**src/rtl/gps_iq_log_packer_pkg.sv**
```systemverilog
// rtl/gps_iq_log_packer_pkg.sv - shared encodings and widths for the GPS IQ log packer
// Contents: FSM state codes, sample/word/count widths, busy decode helper.
package gps_iq_log_packer_pkg;

  localparam int SPW     = 4;   // samples per packed word
  localparam int SAMP_W  = 4;   // {I[1:0], Q[1:0]}
  localparam int WORD_W  = 16;  // SPW * SAMP_W
  localparam int CNT_W   = 10;  // word count / len width
  localparam int DECIM_W = 4;

  localparam logic [1:0] ST_IDLE      = 2'd0;
  localparam logic [1:0] ST_WAIT_TRIG = 2'd1;
  localparam logic [1:0] ST_CAPTURE   = 2'd2;
  localparam logic [1:0] ST_DONE      = 2'd3;

  function automatic logic is_busy(input logic [1:0] st);
    return (st == ST_WAIT_TRIG) || (st == ST_CAPTURE);
  endfunction

endpackage

```
**src/rtl/gps_log_decim.sv**
```systemverilog
// rtl/gps_log_decim.sv - sample decimator producing a keep strobe for every (decim+1)-th valid sample
// Ports: clk, rst (async, active-high); clr restarts the count; en = qualified sample strobe;
//        decim = kept-sample spacing minus 1; keep = this sample is kept (combinational).
module gps_log_decim
  import gps_iq_log_packer_pkg::*;
(
  input  logic               clk,
  input  logic               rst,
  input  logic               clr,
  input  logic               en,
  input  logic [DECIM_W-1:0] decim,
  output logic               keep
);

  logic [DECIM_W-1:0] dc;

  // The sample seen while dc is zero is kept, so the first sample after clr is always kept.
  assign keep = en && (dc == '0);

  always_ff @(posedge clk or posedge rst) begin
    if (rst) begin
      dc <= '0;
    end else if (clr) begin
      dc <= '0;
    end else if (en) begin
      dc <= (dc == decim) ? '0 : dc + 1'b1;
    end
  end

endmodule

```
**src/rtl/gps_iq_log_packer.sv**
```systemverilog
// rtl/gps_iq_log_packer.sv - packs 4-bit GPS IQ samples into 16-bit logger writes with arm/trigger, decimation and word count
// Ports: clk, rst (async, active-high); arm/abort session pulses; trig_en, trig trigger qualification;
//        decim, len captured at arm; samp_vld/samp sample input; wr/dout logger write port;
//        busy (waiting or capturing), done (session complete).
module gps_iq_log_packer
  import gps_iq_log_packer_pkg::*;
(
  input  logic              clk,
  input  logic              rst,
  input  logic              arm,
  input  logic              abort,
  input  logic              trig_en,
  input  logic              trig,
  input  logic [DECIM_W-1:0] decim,
  input  logic [CNT_W-1:0]  len,
  input  logic              samp_vld,
  input  logic [SAMP_W-1:0] samp,
  output logic              wr,
  output logic [WORD_W-1:0] dout,
  output logic              busy,
  output logic              done
);

  logic [1:0]                     state;
  logic [DECIM_W-1:0]             decim_q;
  logic [CNT_W-1:0]               len_q;
  logic [CNT_W-1:0]               wc;
  logic [1:0]                     slot;
  logic [WORD_W-SAMP_W-1:0]       acc;   // slots 0..2; slot 3 comes straight from samp

  logic start;
  logic trig_go;
  logic active;
  logic samp_en;
  logic keep;

  assign start   = arm && !abort && ((state == ST_IDLE) || (state == ST_DONE));
  assign trig_go = (state == ST_WAIT_TRIG) && trig;
  // The sample arriving with the trigger already belongs to the capture.
  assign active  = (state == ST_CAPTURE) || trig_go;
  assign samp_en = samp_vld && active && !abort;

  gps_log_decim u_decim (
    .clk   (clk),
    .rst   (rst),
    .clr   (start || abort),
    .en    (samp_en),
    .decim (decim_q),
    .keep  (keep)
  );

  always_ff @(posedge clk or posedge rst) begin
    if (rst) begin
      state   <= ST_IDLE;
      decim_q <= '0;
      len_q   <= '0;
      wc      <= '0;
      slot    <= '0;
      acc     <= '0;
      wr      <= 1'b0;
      dout    <= '0;
    end else begin
      wr <= 1'b0;
      if (abort) begin
        // Partial word is dropped; a word completing this cycle is not written.
        state <= ST_IDLE;
        slot  <= '0;
      end else begin
        if (start) begin
          decim_q <= decim;
          len_q   <= len;
          wc      <= '0;
          slot    <= '0;
          state   <= trig_en ? ST_WAIT_TRIG : ST_CAPTURE;
        end else if (trig_go) begin
          state <= ST_CAPTURE;
        end

        if (keep) begin
          if (slot == 2'(SPW - 1)) begin
            dout <= {acc, samp};
            wr   <= 1'b1;
            slot <= '0;
            // Compare before increment so len=1023 reaches DONE without wc wrapping.
            if (wc == len_q) begin
              state <= ST_DONE;
            end else begin
              wc <= wc + 1'b1;
            end
          end else begin
            case (slot)
              2'd0:    acc[11:8] <= samp;
              2'd1:    acc[7:4]  <= samp;
              default: acc[3:0]  <= samp;
            endcase
            slot <= slot + 2'd1;
          end
        end
      end
    end
  end

  assign busy = is_busy(state);
  assign done = (state == ST_DONE);

endmodule

```
**config.mk**
```make
export PLATFORM = ihp-sg13g2
export DESIGN_NAME = gps_iq_log_packer
export DESIGN_NICKNAME = d
export VERILOG_FILES = /design/src/rtl/gps_iq_log_packer_pkg.sv /design/src/rtl/gps_log_decim.sv /design/src/rtl/gps_iq_log_packer.sv
export SDC_FILE = /design/constraint.sdc
export NUM_CORES = 1
export LEC_CHECK = 0
export ABC_AREA = 1
export BUFFER_PORTS_ARGS = -buffer_cell sg13g2_buf_2
export CORE_UTILIZATION = 48
export DETAILED_ROUTE_END_ITERATION = 6
export PLACE_DENSITY = 0.77
export SYNTH_ARGS = -nofsm -noshare
export SYNTH_HDL_FRONTEND = slang
export SYNTH_HIERARCHICAL = 1
export SYNTH_SLANG_ARGS = --single-unit
export TNS_END_PERCENT = 30
```
**constraint.sdc**
```tcl
create_clock -name clk -period 3.88 [get_ports clk]
set_input_delay 0.194 -clock clk [delete_from_list [all_inputs] [get_ports clk]]
set_output_delay 0.194 -clock clk [all_outputs]
set_load 0.02 [all_outputs]
```
Word level (Yosys, flattened, before mapping)
Cells that the tools add are included. Widths: inputs -> output; s select.

Bits in registers: 61. Output and inout port bits: 19. Logic and storage cells: 67. Bits of input ports: 25.

Add/subtract/negate cells: 3. Reduce and logical (&&, ||, !) cells: 22. Equal/unequal tests: 7. Bitwise logic cells: 3. Multiplexer cells: 21.

Operators by type and width (number): $mux 10 (4); $mux 2 (11); $mux 4 (3); $reduce_and 4->1 (3); $add 10x1->10 const B (1); $eq 10x10->1 (1); $eq 2x2->1 const B (3); $logic_and 1x1->1 (6); $add 4x1->4 const B (1); $eq 2x1->1 const B (2); $eq 4x4->1 (1); $logic_not 2->1 (2); $logic_not 4->1 (1); $logic_or 1x1->1 (4); $mux 1 (3); $not 1->1 (3); $reduce_and 3->1 (1); $reduce_bool 3->1 (1); $add 2x1->2 const B (1); $reduce_and 2->1 (1); $reduce_bool 2->1 (1); $reduce_or 2->1 (1); $logic_not 1->1 (1).

Longest topological paths before layout
Gate-level depths: netlist of the first run.

Word-level depth: 8. Depth in mapped cells: 15. Mapped depth without buffers: 12.

Hierarchy
The synthesis of the first run kept the hierarchy.

By module, submodules not included: gps_iq_log_packer (instances 1, cells each 248, seq. area each 2792.4 um^2, area an instance 4661.2 um^2); gps_log_decim (instances 1, cells each 35, seq. area each 196.0 um^2, area an instance 506.2 um^2).

Worst setup path before layout of the first run
OpenSTA, ideal clock, no wires.

Path type: input-to-reg. Start point: input abort. End point: register wc[8]. Buffers on the path: 3. Required time: 3.761 ns. Stages on the path: 14. Setup time: 0.119 ns. Arrival time: 1.665 ns. Path slack: 2.096 ns. Cells stage by stage: buf_2 > inv_1 > buf_8 > nand2_1 > nor3_1 > nor2b_1 > and2_1 > and3_1 > buf_2 > nand4_1 > nor2_2 > nand2_2 > a21oi_1 > nor2_1.

Elaborated cells between the ends (all ways): 9. Those cells by class: 4 x mux; 5 x reduce/logical.

RTL lines: start, declared (line gps_iq_log_packer.sv:11) `input logic abort,`; $logic_not 1->1 (line gps_iq_log_packer.sv:41) `assign samp_en = samp_vld && active && !abort;`; $logic_and 1x1->1 (line gps_iq_log_packer.sv:41); named net samp_en (line gps_iq_log_packer.sv:34) `logic samp_en;`; $logic_and 1x1->1 (line gps_log_decim.sv:18) `assign keep = en && (dc == '0);`; named net keep (line gps_iq_log_packer.sv:35) `logic keep;`; $mux 10 (line gps_iq_log_packer.sv:79) `if (keep) begin`; end signal, assigned (line gps_iq_log_packer.sv:88) `wc <= wc + 1'b1;`; end, declared (line gps_iq_log_packer.sv:27) `logic [CNT_W-1:0] wc;`.

The timed path passes the listed nets, and every way through them passes these cells. A chain may end at the register's enable or synchronous reset.

Final worst setup path of the first run
Start point: register state[0]. End point: register dout[13].

Longest elaborated chain between the ends: 7. Elaborated cells between the ends (all ways): 8. Those cells by class: 2 x eq/ne; 6 x reduce/logical.

Ends and longest elaborated chain: start, declared (line gps_iq_log_packer.sv:24) `logic [1:0] state;`; start signal, assigned (line gps_iq_log_packer.sv:74) `state <= trig_en ? ST_WAIT_TRIG : ST_CAPTURE;`; $eq 2x1->1 (line gps_iq_log_packer.sv:38) `assign trig_go = (state == ST_WAIT_TRIG) && trig;`; $logic_and 1x1->1 (line gps_iq_log_packer.sv:38); $logic_or 1x1->1 (*) (line gps_iq_log_packer.sv:40) `assign active = (state == ST_CAPTURE) || trig_go;`; $logic_and 1x1->1 (*) (2 in a row) (line gps_iq_log_packer.sv:41); named net samp_en (line gps_iq_log_packer.sv:34); $logic_and 1x1->1 (*) (line gps_log_decim.sv:18); named net keep (line gps_iq_log_packer.sv:35); $reduce_and 3->1 (no source line) (*); end signal, assigned (line gps_iq_log_packer.sv:81) `dout <= {acc, samp};`; end, declared (line gps_iq_log_packer.sv:19) `output logic [WORD_W-1:0] dout,`.

The timed path passes the listed nets; every way through them passes the cells marked *.

==> metrics.cfg, run 1 <==
[grt]
grt_overflow_total=0
grt_use_total_pct=6.26
grt_max_degree=17
antenna_found_initial=0
grt_pass1_wl_um=13300
first_global_vias=2090

[cells_and_area]
area_delta_synth_final_pct=16.2
layout-drive-gt1-share_pct=22.0
n_antenna_cell=0
final_cells=355
fin_nets=379

[timing]
max-slew-margin-rel_pct=88.8
worst_slew_pin_slew_ns=0.280
final-setup-viol-count=0
clock.fmax_ghz=0.503
rsz0062_at_grt=no
skew_ns=0.00231
drv_fanout=1
finalHoldViolCount=0
min_period_over_period_pct=51.2
drv_slew=0
min_period_ns=1.99
fin_tns_setup_ns=0

[synthesis]
seq_area_frac_synth_pct=57.8
yosysMostFrequentCell=dfrbpq_1
syn_nets=308
synthFlopType=dfrbpq_1
synth.distinct_cells=28
yosys_warnings=4
synth_seq_cells=61
syn_area_mm2=0.00517
syn_inst=283
avgSynthCellArea_um2=18.3
synth_commonest_cells=61 x dfrbpq_1, 47 x nand2_1, 27 x o21ai_1, 24 x inv_1, 24 x mux2_1
synthTopCellsByArea=dfrbpq_1 58%, mux2_1 8.4%, nand2_1 6.6%
synth_top_cell_by_area=dfrbpq_1
synth_top_cell_area_share_pct=57.8

[place]
port_buffers=43
place_hpwl_um=6140
gp_congestion=0.465
dp_cells=334

[worst_setup_path]
critPathKind=register to register
worstPathMaxFanout=8
required_ns=4.09
critPathCaptureType=register
cp_data_arrival_time_ns=2.20
startpoint_type=register

[route]
firstDrtPassIters=4
finalWirelength_um=8020
num_vias=2050
drtIter0Drc=107
drc_errors=0
viasPerCell=5.77
ant_nets=0
wl_per_cell_um=22.6

[die]
start_util_pct=49.1
fp.dieW_um=139
die_y_um=139
fp.dieArea_mm2=0.0193
rows=27
taps=0
core-area_mm2=0.0105
ioPinCount=44

[power]
p_per_area_mw_per_mm2=252
vdd_ir_drop_max_mv=2.03
power_leakage_uw=0.321

[clock_tree]
cts_hold_buf=0
clock_path_buffers=2
clkSinkCount=61
clk_pin_slew_worst_paths_ns=0.03
numCtsBuffers=17
clk_latency_ns=0.33
cts_tree=built
cts.repair.resized=0
cts-root-buf=buf_4
post-cts-setup-buffers=0
h-tree-depth=4

[flow_run]
max_cap_viol_count=0

[hold_path]
min_path_type=primary input to register

[run_status]
violations=fanout limit
status=finished, violations left

[cell families after synthesis]
group | after synthesis | share of synthesized area (%)
mux | 24 | 8.43
flops | 61 | 57.8
xor+xnor | 14 | 3.93
compound gates | 44 | 7.90
simple gates | 101 | 16.4
buf+inv | 39 | 5.51
[routing by layer]
| layer | GRT usage (%) | up-vias | wire [um] |
|---|---|---|---|
| Metal5 | 0 | - | 0 |
| Metal2 | 18.0 | 901 | 4730 |
| Metal3 | 8.28 | 30 | 3160 |
| Metal1 | - | 1119 | - |
| Metal4 | 0 | 0 | 126 |
[final timing paths]
check,start,to,slack (ns),cells past startpoint
worst min register to register,acc[0],acc[0],0.29,2
worst max register to register,state[0],dout[13],1.89,10
worst min-delay path,len[0],len_q[0],0.03,3
worst max-delay path,state[0],dout[13],1.89,10
min in group asynchronous,rst,u_decim/dc[2],0.15,2
max in group asynchronous,rst,acc[9],2.94,5
[power breakdown]
group	switching, uW	internal, uW	total [uW]
sequential	19.3	914	933
combinational	46.7	48.6	95.3
clock	173	312	485
[layout make-up]
| class | count | area [um2] |
|---|---|---|
| Multi-Input combinational cell | 183 | 1890 |
| Clock inverter | 3 | 16.3 |
| Timing Repair Buffer | 60 | 523 |
| Sequential cell | 61 | 2990 |
| Clock buffer | 17 | 392 |
| Inverter | 31 | 189 |
| Fill cell | 543 | 4530 |
[state kept, by name, indices dropped and copies added, names as in the netlist]
register / cells
dout: 16
acc: 12
len_q: 10
wc: 10
decim_q: 4
u_decim/dc: 4
slot: 2
state: 2
wr: 1
[per-stage QoR]
step / util, % / total power (uW) / instance area [um2] / hold slack (ns) / setup slack [ns]
3_3_place_gp: 53.0 / 1030 / 5580 / 0.278 / 1.91
3_5_place_dp: 53.0 / 1040 / 5580 / 0.282 / 1.81
2_1_floorplan: - / 1010 / 5170 / 0.268 / 2.10
6_report: 57.0 / 1510 / 6000 / 0.0258 / 1.89
5_1_grt: 57.0 / 1570 / 6000 / 0.00902 / 1.70
4_1_cts: 56.8 / 1520 / 5990 / 0.0125 / 1.91
[placed cells by master, fill, tap and decap left out, drive strengths merged]
master       instances
nand2b               4
nor2b                3
xnor2                9
mux2                24
dlygate4sd3          1
nand3               10
xor2                 5
nor3                 8
nand2               50
a21o                 1
and2                 1
nand3b               1
nor2                21
nand4                2
a21oi               16
dfrbpq              61
buf                 76
inv                 34
o21ai               27
and3                 1
[worst max-delay path: stages (launching register included)]
cell and delay [ns]:
dfrbpq_1 0.20, nand2_1 0.06, o21ai_1 0.07, nor3_1 0.18, nor2b_1 0.17, and2_1 0.14
and3_1 0.21, nand2_1 0.27, buf_1 0.22, buf_1 0.19, mux2_1 0.16
No activity file was read; power rests on OpenSTA's default activity.
==> run 2: changes to the inputs <==
--- a/config.mk
+++ b/config.mk
@@ -5,11 +5,11 @@
 export SDC_FILE = /design/constraint.sdc
 export NUM_CORES = 1
 export LEC_CHECK = 0
-export ABC_AREA = 1
+export ABC_AREA = 0
 export BUFFER_PORTS_ARGS = -buffer_cell sg13g2_buf_2
 export CORE_UTILIZATION = 48
 export DETAILED_ROUTE_END_ITERATION = 6
-export PLACE_DENSITY = 0.77
+export PLACE_DENSITY = 0.79
 export SYNTH_ARGS = -nofsm -noshare
 export SYNTH_HDL_FRONTEND = slang
 export SYNTH_HIERARCHICAL = 1
==> constraint.sdc (replaced) <==
create_clock -name clk -period 1.8 [get_ports clk]
set_input_delay 0.09 -clock clk [delete_from_list [all_inputs] [get_ports clk]]
set_output_delay 0.09 -clock clk [all_outputs]
set_load 0.02 [all_outputs]
==> run 2 against run 1 <==
Net effect: via count down 1.2%; area after synthesis grew 0.98%; combinational power up 150%; the flow still finishes with violations (fanout limit); register-to-register slack worse by 1.7 ns; clock-buffer cell count unchanged; sequential power increased by 120%; worst hold slack gained 0.0022 ns; sequential cell count did not move; wire length is 7.2% higher; first-iteration DRC count is 41% higher; largest power group unchanged; cell area rose by 5.7%; clock power is 110% higher.
==> metrics.cfg, run 2 <==
[place]
pre_cts_ws_ns=0.256
place_hpwl_um=6210
port_buffers=43
dp_cells=302
dpl-instance-area_mm2=0.00564
gp_congestion=0.485

[cells_and_area]
regMostFlops=dout
layout-drive-gt1-share_pct=18.5
final_common_cell=dfrbpq_1
n_fill_cell=514
top_regs=dout: 16 flops, acc: 12 flops
area_delta_synth_final_pct=21.6
largest_register_ffs=16
n_antenna_cell=0
postLayoutCoreUtil_pct=59.9
fin_nets=364
layout_common_cells=61 x dfrbpq_1, 46 x mux2_1, 43 x buf_2
final_cells=340
final_area_mm2=0.00634

[power]
p_per_area_mw_per_mm2=521
vdd_ir_drop_max_mv=6.39
power_leakage_uw=0.311

[die]
start_util_pct=49.3
rows=27
taps=0
ioPinCount=44
fp.dieW_um=139
core-area_mm2=0.0106
fp.dieArea_mm2=0.0194
die_y_um=139

[synthesis]
synth_seq_cells=61
avgSynthCellArea_um2=21.0
synth_commonest_cells=61 x dfrbpq_1, 46 x mux2_1, 21 x o21ai_1, 14 x nand3_1, 13 x inv_1
synthFlopType=dfrbpq_1
syn_nets=274
synth_top_cell_area_share_pct=57.3
synth_top_cell_by_area=dfrbpq_1
synth.distinct_cells=28
seq_area_frac_synth_pct=57.3
yosysMostFrequentCell=dfrbpq_1
syn_area_mm2=0.00522
synthTopCellsByArea=dfrbpq_1 57%, mux2_1 16%, o21ai_1 3.7%
yosys_warnings=4
syn_inst=249

[route]
wl_per_cell_um=25.3
ant_nets=0
num_vias=2025
finalWirelength_um=8600
firstDrtPassIters=4
drc_errors=0
wl_metal3_um=3890
drtIter0Drc=151
route.metal4.wl_um=131
wl_metal2_um=4580
viasPerCell=5.96

[grt]
grt_use_total_pct=6.61
grt_overflow_total=0
grt_pass1_wl_um=14100
antenna_found_initial=0
first_global_vias=2174
grt_max_degree=17

[timing]
max-slew-margin-rel_pct=88.4
skew_ns=0.00510
min_period_over_period_pct=86.5
drv_slew=0
rsz0062_at_grt=no
finalHoldViolCount=0
worst_slack_ns=0.243
drv_fanout=1
min_period_ns=1.56
clock.fmax_ghz=0.642
fin_tns_setup_ns=0
worst_slew_pin_slew_ns=0.291
final-setup-viol-count=0

[hold_path]
min_path_type=primary input to register

[worst_setup_path]
startpoint_type=register
required_ns=2.01
critPathCaptureType=register
cp_data_arrival_time_ns=1.76
critPathKind=register to register
worstPathMaxFanout=8

[flow_run]
max_cap_viol_count=0

[clock_tree]
cts_tree=built
cts-root-buf=buf_4
clkSinkCount=61
clock_path_buffers=2
cts.repair.resized=0
post-cts-setup-buffers=0
h-tree-depth=4
clk_latency_ns=0.33
numCtsBuffers=17
clk_pin_slew_worst_paths_ns=0.03

[run_status]
violations=fanout limit
status=finished, violations left

run 2: through the flow:
| step | power [uW] | hold slack (ns) |
|---|---|---|
| finish | 3310 | 0.0280 |
| global route | 3440 | 0.00582 |
| global placement | 2250 | 0.278 |
| CTS | 3330 | 0.00788 |
| detailed placement | 2260 | 0.279 |
| floorplan | 2200 | 0.219 |
run 2: cells by family (layout without fill, tap and decap cells):
group | Yosys count | after routing | share of synthesized area, %
simple gates | 69 | 69 | 12.5
mux | 46 | 46 | 16.0
flops | 61 | 61 | 57.3
buf+inv | 21 | 112 | 3.23
xor+xnor | 14 | 14 | 3.89
compound gates | 38 | 38 | 7.09
run 2: final cells by class:
class,count,area (um2),share of cell area (%)
Timing Repair Buffer,79,815,12.8
Sequential cell,61,2990,47.1
Inverter,13,70.8,1.12
Clock inverter,3,16.3,0.257
Multi-Input combinational cell,167,2060,32.5
Clock buffer,17,392,6.18
run 2: path summary, 6_finish.rpt:
check                      cells past startpoint  slack (ns)            end  startpoint
max                                            8        0.24       dout[13]    state[1]
min                                            4        0.03       state[1]     trig_en
max reg2reg                                    8        0.24       dout[13]    state[1]
min reg2reg                                    1        0.32        dout[1]     dout[1]
max in group asynchronous                      4        1.29       len_q[1]         rst
min in group asynchronous                      2        0.05  u_decim/dc[2]         rst
run 2: report_power, final:
part / internal (uW) / total [uW] / switching [uW]
combinational: 141 / 236 / 95.1
sequential: 1980 / 2030 / 50.7
clock: 672 / 1040 / 363
total: 2800 / 3310 / 509
run 2: routing by layer:
| layer | vias to the layer above | part of all wire, % | GRT usage, % |
|---|---|---|---|
| Metal5 | - | 0 | 0 |
| Metal4 | 0 | 1.5 | 0 |
| Metal3 | 24 | 45 | 10.8 |
| Metal2 | 880 | 53 | 16.3 |
| Metal1 | 1121 | - | - |
run 2: repair_timing:
action,CTS,global route
setup endpoints to repair,0,0
hold buffers,18,0
endpoints found under the hold margin,30,0
run 2: worst max-delay path, cell delays in order, from the launching register on:
cell      delay [ns]
dfrbpq_1        0.24
nor2b_1         0.10
mux2_1          0.11
and3_1          0.13
and2_1          0.14
and3_1          0.17
and2_1          0.13
buf_1           0.21
mux2_1          0.21
